==> config.mk <==
export PLATFORM = ihp-sg13g2
export DESIGN_NAME = instr_fetch_unit
export DESIGN_NICKNAME = d
export VERILOG_FILES = /design/src/rtl/mp_pkg.sv /design/src/rtl/step_sync.sv /design/src/rtl/instr_fetch_unit.sv
export SDC_FILE = /design/constraint.sdc
export NUM_CORES = 1
export LEC_CHECK = 0
export BUFFER_PORTS_ARGS = -buffer_cell sg13g2_buf_4
export CAP_MARGIN = 0
export CORE_MARGIN = 22
export CORE_UTILIZATION = 25
export CTS_CLUSTER_DIAMETER = 150
export DETAILED_ROUTE_END_ITERATION = 6
export GPL_ROUTABILITY_DRIVEN = 0
export SLEW_MARGIN = 20
export SYNTH_ARGS = -nofsm -noshare
export SYNTH_HDL_FRONTEND = slang
export SYNTH_SLANG_ARGS = --single-unit
export TNS_END_PERCENT = 1
==> constraint.sdc <==
create_clock -name clk -period 1.78 [get_ports clk]
set_input_delay 0.178 -clock clk [delete_from_list [all_inputs] [get_ports clk]]
set_output_delay 0.178 -clock clk [all_outputs]
set_load 0.03 [all_outputs]
==> src/rtl/mp_pkg.sv <==
// Shared definitions for the 8-bit microprocessor: datapath widths, fetch-unit
// state encoding and the default filler instruction.
package mp_pkg;

  localparam int unsigned INSTR_W = 8;
  localparam int unsigned PC_W    = 8;

  localparam logic [INSTR_W-1:0] FILL_INSTR_DEF = 8'h00;

  typedef enum logic [2:0] {
    IDLE,
    LOAD,
    FETCH,
    EXEC,
    CAP,
    HALT
  } state_e;

endpackage

==> src/rtl/step_sync.sv <==
// Two-flop synchroniser for the asynchronous step button plus a rising-edge
// detector producing a single-cycle pulse.
module step_sync (
  input  logic clk,
  input  logic reset,
  input  logic step,
  output logic stepRise
);

  // [0],[1] form the synchroniser; [2] remembers the previous synchronised level.
  logic [2:0] sync_q;

  always_ff @(posedge clk or negedge reset) begin
    if (!reset) begin
      sync_q <= '0;
    end else begin
      sync_q <= {sync_q[1:0], step};
    end
  end

  assign stepRise = sync_q[1] & ~sync_q[2];

endmodule

==> src/rtl/instr_fetch_unit.sv <==
// Instruction fetch unit: loads program memory over a byte stream, then paces
// the core with cpu_en strobes and stops on a branch-to-self.
module instr_fetch_unit
  import mp_pkg::*;
#(
  parameter int unsigned        DEPTH      = 16,
  parameter logic [INSTR_W-1:0] FILL_INSTR = FILL_INSTR_DEF
) (
  input  logic               clk,
  input  logic               reset,
  input  logic               load_valid,
  input  logic [INSTR_W-1:0] load_data,
  input  logic               load_last,
  output logic               load_ready,
  input  logic               run_mode,
  input  logic               step,
  input  logic [PC_W-1:0]    nextPc,
  output logic [INSTR_W-1:0] instruction,
  output logic               cpu_en,
  output logic [PC_W-1:0]    pc,
  output logic [PC_W-1:0]    prog_len,
  output logic               halted
);

  localparam int unsigned IDX_W = $clog2(DEPTH);
  // One extra bit so a full 256-entry memory can still be counted.
  localparam int unsigned CNT_W = PC_W + 1;

  logic [INSTR_W-1:0] mem [DEPTH];

  state_e           state;
  logic [CNT_W-1:0] load_cnt;
  logic             step_rise;
  logic             accept;
  logic             last_entry;
  logic             pc_in_range;
  logic [IDX_W-1:0] wr_idx;
  logic [IDX_W-1:0] rd_idx;

  step_sync u_step_sync (
    .clk      (clk),
    .reset    (reset),
    .step     (step),
    .stepRise (step_rise)
  );

  assign accept      = load_valid & load_ready;
  assign wr_idx      = load_cnt[IDX_W-1:0];
  assign rd_idx      = pc[IDX_W-1:0];
  assign last_entry  = (load_cnt == CNT_W'(DEPTH - 1));
  // Loaded count never exceeds DEPTH, so this also rejects pc >= DEPTH (no wrap).
  assign pc_in_range = ({1'b0, pc} < load_cnt);
  assign prog_len    = load_cnt[CNT_W-1] ? '1 : load_cnt[PC_W-1:0];

  // Program memory is deliberately not reset.
  always_ff @(posedge clk) begin
    if (accept) begin
      mem[wr_idx] <= load_data;
    end
  end

  always_ff @(posedge clk or negedge reset) begin
    if (!reset) begin
      state       <= IDLE;
      load_ready  <= 1'b0;
      instruction <= FILL_INSTR;
      cpu_en      <= 1'b0;
      pc          <= '0;
      load_cnt    <= '0;
      halted      <= 1'b0;
    end else begin
      unique case (state)
        IDLE: begin
          state      <= LOAD;
          load_ready <= 1'b1;
        end
        LOAD: begin
          if (accept) begin
            load_cnt <= load_cnt + 1'b1;
            if (load_last || last_entry) begin
              state      <= FETCH;
              load_ready <= 1'b0;
              pc         <= '0;
            end
          end
        end
        FETCH: begin
          instruction <= pc_in_range ? mem[rd_idx] : FILL_INSTR;
          if (run_mode || step_rise) begin
            state  <= EXEC;
            cpu_en <= 1'b1;
          end
        end
        EXEC: begin
          cpu_en <= 1'b0;
          state  <= CAP;
        end
        CAP: begin
          if (nextPc == pc) begin
            halted <= 1'b1;
            state  <= HALT;
          end else begin
            pc    <= nextPc;
            state <= FETCH;
          end
        end
        HALT: begin
          state <= HALT;
        end
        default: begin
          state <= IDLE;
        end
      endcase
    end
  end

endmodule

# After elaboration in Yosys (flattened, before gate mapping)
# Memories as Yosys holds them, arrays and structs flattened.
# Cells that the tools add are included.
# Widths: inputs -> output; s select.
word_totals:
  ff_bits: 34
  mem_bits_rw: 128
  in_bits: 22
  out_inout_bits: 27
  memories: 1
classes:
  n_addsub: 1
  magnitude_cmp: 1
  n_eq_ne: 11
  mux: 18
  bitwise_logic: 3
  reduce_logical: 12
mem_list:
  columns: ["memory", "words", "word_bits", "rd", "rd_ports_with_merged_regs", "wr", "line", "text"]
  rows:
  - ["mem", 16, 8, 1, 0, 1, "instr_fetch_unit.sv:29", "logic [INSTR_W-1:0] mem [DEPTH];"]
ops:
  columns: ["op", "n"]
  rows:
  - ["$mux 8", 5]
  - ["$pmux 3 s6", 1]
  - ["$pmux 8 s2", 1]
  - ["$mux 3", 4]
  - ["$add 9x1->9 const B", 1]
  - ["$eq 9x4->1 const B", 1]
  - ["$lt 8x9->1", 1]
  - ["$eq 8x8->1", 1]
  - ["$ne 2x2->1 const B", 4]
  - ["$eq 3x2->1 const B", 2]
  - ["$eq 3x3->1 const B", 2]
  - ["$reduce_and 2->1", 3]
  - ["$reduce_and 3->1", 2]
  - ["$reduce_bool 2->1", 3]
  - ["$mux 1", 5]
  - ["$pmux 1 s2", 2]
  - ["$reduce_and 4->1", 1]
  - ["$eq 3x1->1 const B", 1]
  - ["$logic_not 3->1", 1]
  - ["$and 1x1->1", 2]
  - ["$logic_or 1x1->1", 2]
  - ["$not 1->1", 1]

# Longest topological paths before layout
# Gate-level depths: netlist of the first run.
logic_depth:
  ltp_word: 5
  ltp_mapped: 7

# Cells and area by module
# A second synthesis of the first run with hierarchy kept.
hier_totals:
  cells_unflattened: 577
  area_unflattened_um2: 13896.4
by_module_without_submodules:
  columns: ["module", "n_inst", "cells_per_inst", "area_per_inst_um2", "seq_area_each_um2"]
  rows:
  - ["instr_fetch_unit", 1, 573, 13736.7, 7789.2]
  - ["step_sync", 1, 4, 159.7, 147.0]

# Worst setup path after synthesis of the first run
# Ideal clock, no wire load.
synth_timing:
  path_kind: "reg-to-reg"
  startpoint: "register pc[2]"
  endpoint: "register pc[7]"
  setup_time_ns: 0.123
  arrival_time_ns: 1.102
  setup_slack_ns: 0.555
  stages_incl_launch_ff: 8
  path_buffers: 2
  path_cell_list: "dfrbpq_1 buf_4 xnor2_1 nand4_1 o21ai_1 mux2_2 buf_8 mux2_1"
synth_between:
  elab_chain_len: 3
synth_lines:
  columns: ["item", "line", "text"]
  rows:
  - ["start: declaration", "instr_fetch_unit.sv:20", "output logic [PC_W-1:0] pc,"]
  - ["start signal: assignment", "instr_fetch_unit.sv:103", "pc <= nextPc;"]
  - ["$eq 8x8->1", "instr_fetch_unit.sv:99", "if (nextPc == pc) begin"]
  - ["$ne 2x2->1 (no source line)", null, null]
  - ["$reduce_and 4->1 (no source line)", null, null]
# Every way passes these cells.
# A chain may end at the register's enable or synchronous reset.

# Worst setup path in the final report of the first run
layout_timing:
  startpoint: "register load_ready"
  endpoint: "memory mem[1][3]"
layout_between:
  elab_chain_len: 3
layout_lines:
  columns: ["item", "line", "text"]
  rows:
  - ["start: declaration", "instr_fetch_unit.sv:14", "output logic load_ready,"]
  - ["start signal: assignment", "instr_fetch_unit.sv:65", "load_ready <= 1'b0;"]
  - ["start signal: assignment", "instr_fetch_unit.sv:75", "load_ready <= 1'b1;"]
  - ["start signal: assignment", "instr_fetch_unit.sv:82", "load_ready <= 1'b0;"]
  - ["$and 1x1->1", "instr_fetch_unit.sv:47", "assign accept = load_valid & load_ready;"]
  - ["$mux 1", "instr_fetch_unit.sv:57", "if (accept) begin"]
  - ["$mux 1 (implied by the code)", "instr_fetch_unit.sv:58", "mem[wr_idx] <= load_data;"]
  - ["end: declaration", "instr_fetch_unit.sv:29", null]
# Every way passes these cells.

==> results of run 1 <==
## kinds of logic (layout without fill, tap and decap cells)
| logic type | count (synthesis) | count (layout) | synth area share [%] |
|---|---|---|---|
| muxes | 169 | 169 | 26.5 |
| DFF | 162 | 162 | 56.8 |
| and+or+nand+nor | 99 | 99 | 6.18 |
| buffers and inverters | 68 | 183 | 4.62 |
| AOI/OAI and AO/OA | 53 | 53 | 4.03 |
| xor gates and xnor gates | 17 | 17 | 1.77 |
| other | 1 | 128 | 0.0520 |
## power groups by stage
stage               Sequential, mW  Clock [mW]  Combinational, mW
floorplan                     7.51           0               2.43
global placement              7.62           0               3.19
finish                        7.60        3.87               3.23
CTS                           7.61        3.91               3.27
detailed placement            7.66           0               3.23
global route                  7.73        4.08               3.50
## state kept, by name, indices dropped and copies added (netlist names)
signal              cells
cpu_en                  1
instruction             8
state                   3
mem                   128
load_cnt                9
load_ready              1
u_step_sync.sync_q      3
halted                  1
pc                      8
## per-stage QoR
| stage | power, mW | std cells |
|---|---|---|
| finish | 14.7 | 811 |
| CTS | 14.8 | 807 |
| global placement | 10.8 | 752 |
| global route | 15.3 | 811 |
| detailed placement | 10.9 | 752 |
| floorplan | 9.94 | 696 |
## per-layer routing
| layer | share of wire, % | wire [um] | vias up | global-route usage [%] |
|---|---|---|---|---|
| Metal4 | 0.64 | 165 | 0 | 0 |
| Metal1 | - | - | 2546 | - |
| Metal5 | 0 | 0 | - | 0 |
| Metal2 | 53 | 13600 | 2094 | 10.4 |
| Metal3 | 46 | 11900 | 36 | 7.48 |
## synth_stat cells
master / number
sg13g2_nor2b_1: 6
sg13g2_buf_2: 18
sg13g2_xnor2_1: 14
sg13g2_a21o_1: 9
sg13g2_buf_4: 6
sg13g2_o21ai_1: 17
sg13g2_a22oi_1: 19
sg13g2_a21oi_2: 1
sg13g2_nor3_1: 5
sg13g2_nor4_2: 2
sg13g2_nand2_1: 21
sg13g2_or2_1: 11
sg13g2_nand4_1: 5
sg13g2_buf_8: 6
sg13g2_buf_1: 26
sg13g2_nor4_1: 1
sg13g2_nor2_1: 24
sg13g2_mux2_2: 1
sg13g2_a221oi_1: 2
sg13g2_mux4_1: 32
sg13g2_nand3b_1: 1
sg13g2_a21oi_1: 5
sg13g2_and2_1: 9
sg13g2_mux2_1: 136
sg13g2_or2_2: 1
sg13g2_nand2b_1: 8
sg13g2_dfrbpq_1: 162
sg13g2_inv_1: 12
sg13g2_nor2_2: 1
sg13g2_nor2b_2: 1
sg13g2_nand3_1: 3
sg13g2_tiehi: 1
sg13g2_xor2_1: 3
## worst min-delay path by stage
| stage | start | to | cells after the start |
|---|---|---|---|
| 6_report | run_mode | cpu_en | 4 |
| 5_1_grt | nextPc[4] | pc[4] | 3 |
| 4_1_cts | load_data[0] | mem[1][0] | 2 |
| 3_5_place_dp | u_step_sync.sync_q[0] | u_step_sync.sync_q[1] | 0 |
| 3_3_place_gp | u_step_sync.sync_q[0] | u_step_sync.sync_q[1] | 0 |
| 2_1_floorplan | u_step_sync.sync_q[0] | u_step_sync.sync_q[1] | 0 |
## worst min-delay path: stages
cell and delay (ns):
sg13g2_buf_4 0.06, sg13g2_a21oi_1 0.05, sg13g2_nand2b_1 0.07, sg13g2_a22oi_1 0.05
## final cells by class
cell class	count	area share [%]
Sequential cell	162	46.2
Multi-Input combinational cell	338	31.3
Clock buffer	49	8.76
Timing Repair Buffer	120	7.82
Tie cell	128	5.41
Inverter	12	0.380
Clock inverter	2	0.0634
## timing repair
item,in CTS,in global routing
setup buffers,0,0
hold buffers,4,4
endpoints found under the hold margin,9,4
==> results.md, run 1 <==
- The worst pin sits at a relative slew slack of 80.8%.
- The peak supply drop is 0.0161 V.
- The number of standard cells after synthesis is 569.
- The remaining design rule violation count is 0.
- The count of state elements after synthesis is 162.
- STA classifies the critical path endpoint as a register.
- Of all nets on the critical path, the largest fanout is 8.
- The maximum number of pins on one net before global-route repair is 17.
- The signal on the critical path passes through nand2_1, nor2_1, nand2_1, nor3_1, buf_1, mux2_1.
- The final hold violation count came to 0.
- Together, buffers and inverters on the worst path number 1.
- The type of origin of the critical path is a register.
- The first detailed-routing pass took 4 iterations.
- For the final database, setup skew stands at 0.00446 ns.
- Dividing the final minimum period by the clock period gives 80.5%.
- Net switching is 21.4% of the power.
- The post-route netlist has 13.9% of its cells at a drive strength greater than 1.
- The destination of the worst register-to-register timing path is mem[1][3].
- Cells fill 31.0% of the core in the end.
- The final hold slack is 0.0734 ns.
- The routed layout has 4676 vias.
- The count of H-tree levels built during CTS is 5.
- The y dimension of the die is 280 um.
- The final period demand of the worst path is 1.43 ns.
- The width of the die is 280 um.
- The net count reported at finish is 833.
- At the pin with the least slew margin, the transition time is 0.483 ns.
- The post-route worst setup slack is 0.347 ns.
- For this run, the top clock speed supported by timing is 698 MHz.
- The total detailed-routing wirelength is 25700 um.
- The timing startpoint of the critical path is load_ready.
- The number of antenna violations at the first check in global routing is 0.
- For the final routed database, the setup TNS stands at 0 ns.
- Counting cells, the worst reg-to-reg path comes to 6.
- The final number of max-transition violations is 0.
- Pin placement for this block handled 49 I/O pins.
- The die covers 0.0786 mm2.
- The share of the yosys chip area belonging to registers is 56.8%.
- The floorplan step defined a core boundary enclosing 0.0553 mm2.
- The arrival time reported for the critical path endpoint is 1.68 ns.
- After global routing the overflow that remains totals 0.
- The max-fanout violation count is 1.
- The destination of the critical timing path is mem[1][3].
- At the placement stage, the worst setup path has a slack of 0.329 ns.
- Data on the critical path is required at its endpoint by 2.03 ns.
- The number of vias per cell is 5.77.
- In this design, the stage delay of the slowest critical-path cell is 0.30 ns.
- In this run the remaining antenna-violating nets after routing total 0.
- The synthesized netlist occupies a cell area of 0.0140 mm2.
- The detailed router finished its first iteration with 146 violations.
- The leading cell type in the layout, fill and taps excluded is sg13g2_dfrbpq_1.
- For this run, the number of Yosys warnings is 1.
- The routed length per instance is 31.6 um.
- For this run, the total global-route usage over all layers was measured as 4.41%.
- The number of setup violations in the final report is 0.
- The longest clock path from root to sink contains 3 buffers.
- The number of global-route vias before repair came to 5142.
- The run finished, with violations left.
- The distinct cell type count of the synthesized netlist is 33.
- The leakage power total is 2500 nW.
- The number of cell rows is 62.
- The top cell types in the final layout, fill and taps aside, are sg13g2_dfrbpq_1 (162), sg13g2_mux2_1 (136), sg13g2_tiehi (128).
- The first-pass GRT wire length is 38400 um.
- Port buffering added 48 buffers.
- Across the run, the number of max-cap violations was 0.
- After clock tree synthesis, the clock-pin slew on the worst setup and hold paths is 0.02 ns.
- The worst flop-to-flop path startpoint is load_ready.
- The cell family contributing the most delay on the critical path is simple AND/OR/NAND/NOR gates.
- The slowest cell on the critical path is sg13g2_buf_1.
- The placed instances occupy a cell area of 0.0155 mm2.
- The checks that failed: fanout limit.
- The multi-input combinational cell area is 0.00538 mm2.
- Relative to the synthesized area, the layout overhead comes to 22.9%.
- The number of fill cells is 3536.
- Power spread over the standard cell area amounts to 856 mW/mm2.
- Cell internal power was estimated by the tool at 11.6 mW.
- The critical path depth in cells is 6.
- The worst hold path belongs to the class in -> reg.
- The number of clock sinks seen by CTS is 162.
- The mean cell area of the mapped netlist is 24.6 um2.
- The effective utilization at floorplan is 25.2%.
- In the final layout, flip-flops and latches occupy 0.00794 mm2.
- The minimum setup slack among reg-to-reg paths is 0.35 ns.
- The clock network is responsible for 26.3% of the overall power.
- By area the synthesized netlist is led by sg13g2_dfrbpq_1 (57%), sg13g2_mux2_1 (18%), sg13g2_mux4_1 (8.7%).
- The fraction of synthesized cell area taken by the top area cell type is 56.8%.
- The sequential share of power is 51.7%.
- Setup repair after global routing left no endpoint under its margin.
- The cell that appears most often on the critical path is sg13g2_nand2_1.
- TritonCTS built the clock tree.
- The final design instance area without fill is 0.0172 mm2.
- The clock root buffer is sg13g2_buf_8.
- The estimated wirelength of the detail-placed design is 18700 um.
- Once the clock tree was built, the resizer swapped 0 gates to a different size.
- The critical path is of the reg -> reg type.
- At the later pin of the worst-skew pair, clock insertion delay measures 0.37 ns.
- The power share of the combinational group is 22.0%.
- Tap insertion was completed with 0 tapcells.
- The dominant cell type by area after synthesis is sg13g2_dfrbpq_1.
- The number of antenna diodes is 0.
- Buffers inserted during clock tree synthesis total 49.
- For this design the total switching power over the nets is 3.14 mW.
(Power assumes the default switching activity.)
==> run 2, diff against run 1 <==
==> constraint.sdc (replaced) <==
create_clock -name clk -period 1.3 [get_ports clk]
set_input_delay 0.13 -clock clk [delete_from_list [all_inputs] [get_ports clk]]
set_output_delay 0.13 -clock clk [all_outputs]
set_load 0.03 [all_outputs]
==> results.md, run 2 (synthesized netlist as in run 1, its figures left out) <==
- The maximum number of pins on one net before global-route repair is 17 (unchanged).
- The critical path class was reg -> reg (unchanged).
- The number of setup violations in the final report is 0 (unchanged).
- The worst slew margin relative to its limit is 87.7% (was 80.8%).
- The number of well-tap cells placed is 0 (unchanged).
- The clock transition at the register clock pins on the worst setup and hold paths after CTS is 0.02 ns (about the same).
- The number of ports placed on the die boundary is 49 (unchanged).
- The arrival time reported for the critical path endpoint was 1.47 ns (was 1.68 ns).
- The number of clock sinks seen by CTS came to 162 (unchanged).
- Commonest cells after routing, fill and taps aside: sg13g2_dfrbpq_1 (159), sg13g2_mux2_1 (136), sg13g2_tiehi (128) (was sg13g2_dfrbpq_1 (162), sg13g2_mux2_1 (136), sg13g2_tiehi (128)).
- The final hold slack is 0.0208 ns (was 0.0734 ns).
- The type of origin of the critical path is a register (unchanged).
- The layout cell share with drive strength beyond 1 was 17.8% (was 13.9%).
- The remaining design rule violation count is 0 (unchanged).
- Violations in the final reports: fanout limit (unchanged).
- The number of detailed-routing iterations run before antenna repair is 4 (unchanged).
- The multi-input combinational cell area is 0.00539 mm2 (was 0.00538 mm2).
- The signed area change from the synthesized netlist to the final layout is 25.9% (was 22.9%).
- The total number of vias is 4847 (was 4676).
- The routed length per instance is 31.8 um (was 31.6 um).
- The total routed wire length on the Metal2 layer came to 13400 um (was 13600 um).
- The peak supply drop is 0.0174 V (was 0.0161 V).
- The leading cell type in the layout, fill and taps excluded is sg13g2_dfrbpq_1 (unchanged).
- The worst-case clock buffer depth is 3 (unchanged).
- The endpoint type of the worst setup path is a register (unchanged).
- The utilization after layout was 31.8% (was 31.0%).
- The transition time at the pin with the least slew margin is 0.307 ns (was 0.483 ns).
- The number of antenna diodes came to 0 (unchanged).
- RSZ-0062 raised after global routing: true (was false).
- The hold path startpoint is nextPc[7] (was run_mode).
- The required time at the worst-slack endpoint is 1.55 ns (was 2.03 ns).
- The worst flop-to-flop path startpoint is pc[4] (was load_ready).
- The CTS tree is done (unchanged).
- Cell-by-cell listing of the critical path: xnor2_1, nand4_1, o21ai_1, mux2_2, mux2_1 (was nand2_1, nor2_1, nand2_1, nor3_1, buf_1, mux2_1).
- The maximum fanout count along the critical path was 8 (unchanged).
- The sequential cell area is 0.00794 mm2 (about the same).
- Biggest registers after layout: mem: 128 flops, load_cnt: 9 flops (unchanged).
- The final standard cell count with taps included and fillers excluded was 830 (was 811).
- The highest signal layer in the routed design is Metal4 (unchanged).
- The setup slack after placement is 0.0689 ns (was 0.329 ns).
- The clock tree skew after final layout came to 0.0155 ns (was 0.00446 ns).
- The count of input and output buffers is 48 (unchanged).
- The total power density per cell area was 1160 mW/mm2 (was 856 mW/mm2).
- The register with the most flip-flops was mem (unchanged).
- The net count reported at finish is 852 (was 833).
- The number of antenna violations at the first check in global routing is 0 (unchanged).
- The number of cell rows came to 62 (unchanged).
- The number of placed instances with taps included is 771 (was 752).
- The flip-flop count of the largest register, all copies and words added is 128 (unchanged).
- The final period demand of the worst path is 1.21 ns (was 1.43 ns).
- The kind of path behind the tightest hold check is in -> reg (unchanged).
- The number of CTS-inserted buffers is 49 (unchanged).
- The y dimension of the die came to 280 um (unchanged).
- The number of nets still failing antenna checks after routing is 0 (unchanged).
- The number of global-route vias before repair is 5362 (was 5142).
- The effective utilization at floorplan was 25.2% (unchanged).
- The clock root buffer is sg13g2_buf_8 (unchanged).
- The post-route worst setup slack is 0.0851 ns (was 0.347 ns).
- The overall global routing resource usage is 4.54% (was 4.41%).
- The final hold violation count is 0 (unchanged).
- The clock latency of the later-clocked register in the worst-skew pair is 0.37 ns (about the same).
- The wire length on Metal3 came to 12700 um (was 11900 um).
- The share of the clock period used by the worst path after layout is 93.5% (was 80.5%).
- The max-fanout violation count is 1 (unchanged).
- Status: finished, violations left (unchanged).
- The routed length on Metal4 is 311 um (was 165 um).
- The highest achievable clock rate is 823 MHz (was 698 MHz).
- The area of the die was 0.0786 mm2 (unchanged).
- The number of vias per cell is 5.84 (was 5.77).
- The leakage power total is 2490 nW (was 2500 nW).
- The final number of max-transition violations is 0 (unchanged).
- The number of fill cells is 3495 (was 3536).
- The total detailed-routing wirelength is 26400 um (was 25700 um).
- The timing startpoint of the critical path is pc[4] (was load_ready).
- The count of H-tree levels built during CTS is 5 (unchanged).
- The number of max-cap violations is 0 (unchanged).
- The standard cell core area is 0.0553 mm2 (unchanged).
- The slowest cell on the critical path is sg13g2_dfrbpq_1 (was sg13g2_buf_1).
- The estimated wirelength of the detail-placed design is 19300 um (was 18700 um).
- The violation count after the first detailed-route iteration is 178 (was 146).
- The width of the die is 280 um (unchanged).
- The first-pass GRT wire length is 39700 um (was 38400 um).
- The maximum cell stage delay along the critical path was 0.24 ns (was 0.30 ns).
- The global route total overflow was 0 (unchanged).
## run 2: changes by cell type in the layout (fill, tap and decap cells not counted)
cell and delta:
sg13g2_buf_2 +13, sg13g2_nor2_2 +1, sg13g2_buf_8 +11, sg13g2_buf_1 -11
sg13g2_buf_4 +6, sg13g2_dfrbpq_2 +3, sg13g2_nor2_1 -1, sg13g2_dfrbpq_1 -3
sg13g2_buf_16 +1, sg13g2_dlygate4sd3_1 -1
## run 2: layout make-up
cell class | count | share of cell area [%]
clock buffer | 49 | 8.55
tie | 128 | 5.28
timing repair buffer | 139 | 9.98
clock inverter | 2 | 0.0619
inverter | 12 | 0.371
multi-input combinational | 338 | 30.6
sequential | 162 | 45.1
## run 2: layer usage
layer	GRT usage, %	vias to the layer above
Metal2	10.2	2217
Metal1	-	2587
Metal3	8.12	43
Metal5	0	-
Metal4	0	0
## run 2: worst paths after layout
path | slack [ns] | to | depth (start not counted)
min in group asynchronous | 0.35 | load_cnt[2] | 2
max | 0.09 | pc[1] | 5
max in group asynchronous | 0.56 | instruction[2] | 3
max reg2reg | 0.09 | pc[1] | 5
min | 0.02 | pc[7] | 3
min reg2reg | 0.20 | u_step_sync.sync_q[1] | 0
## run 2: metrics by stage
stage	TNS (ns)	total power, mW	area [um2]
after floorplan	0	13.6	14900
after global placement	0	15.1	15900
after detailed placement	0	15.2	15900
after CTS	0	20.5	17500
after global routing	-0.000882	21.3	17600
final	0	20.5	17600
## run 2: timing repair
item | in CTS | in global routing
setup endpoints to repair | 0 | 28
resized for setup | 0 | 10
hold buffers | 7 | 0
setup buffers | 0 | 1
hold endpoints to repair | 21 | 0
## run 2: power breakdown
part           switching, mW  internal, mW  total, mW
Combinational           1.96          2.80       4.77
Sequential             0.767          9.61       10.4
Clock                   1.65          3.65       5.30
## run 2: worst max-delay path: cells and delay by family (launching register included)
family           cells  cell delay (ns)
XOR/XNOR             1             0.12
AO/OA/AOI/OAI        1             0.14
multiplexers         2             0.41
flip-flops           1             0.24
AND/OR/NAND/NOR      1             0.18
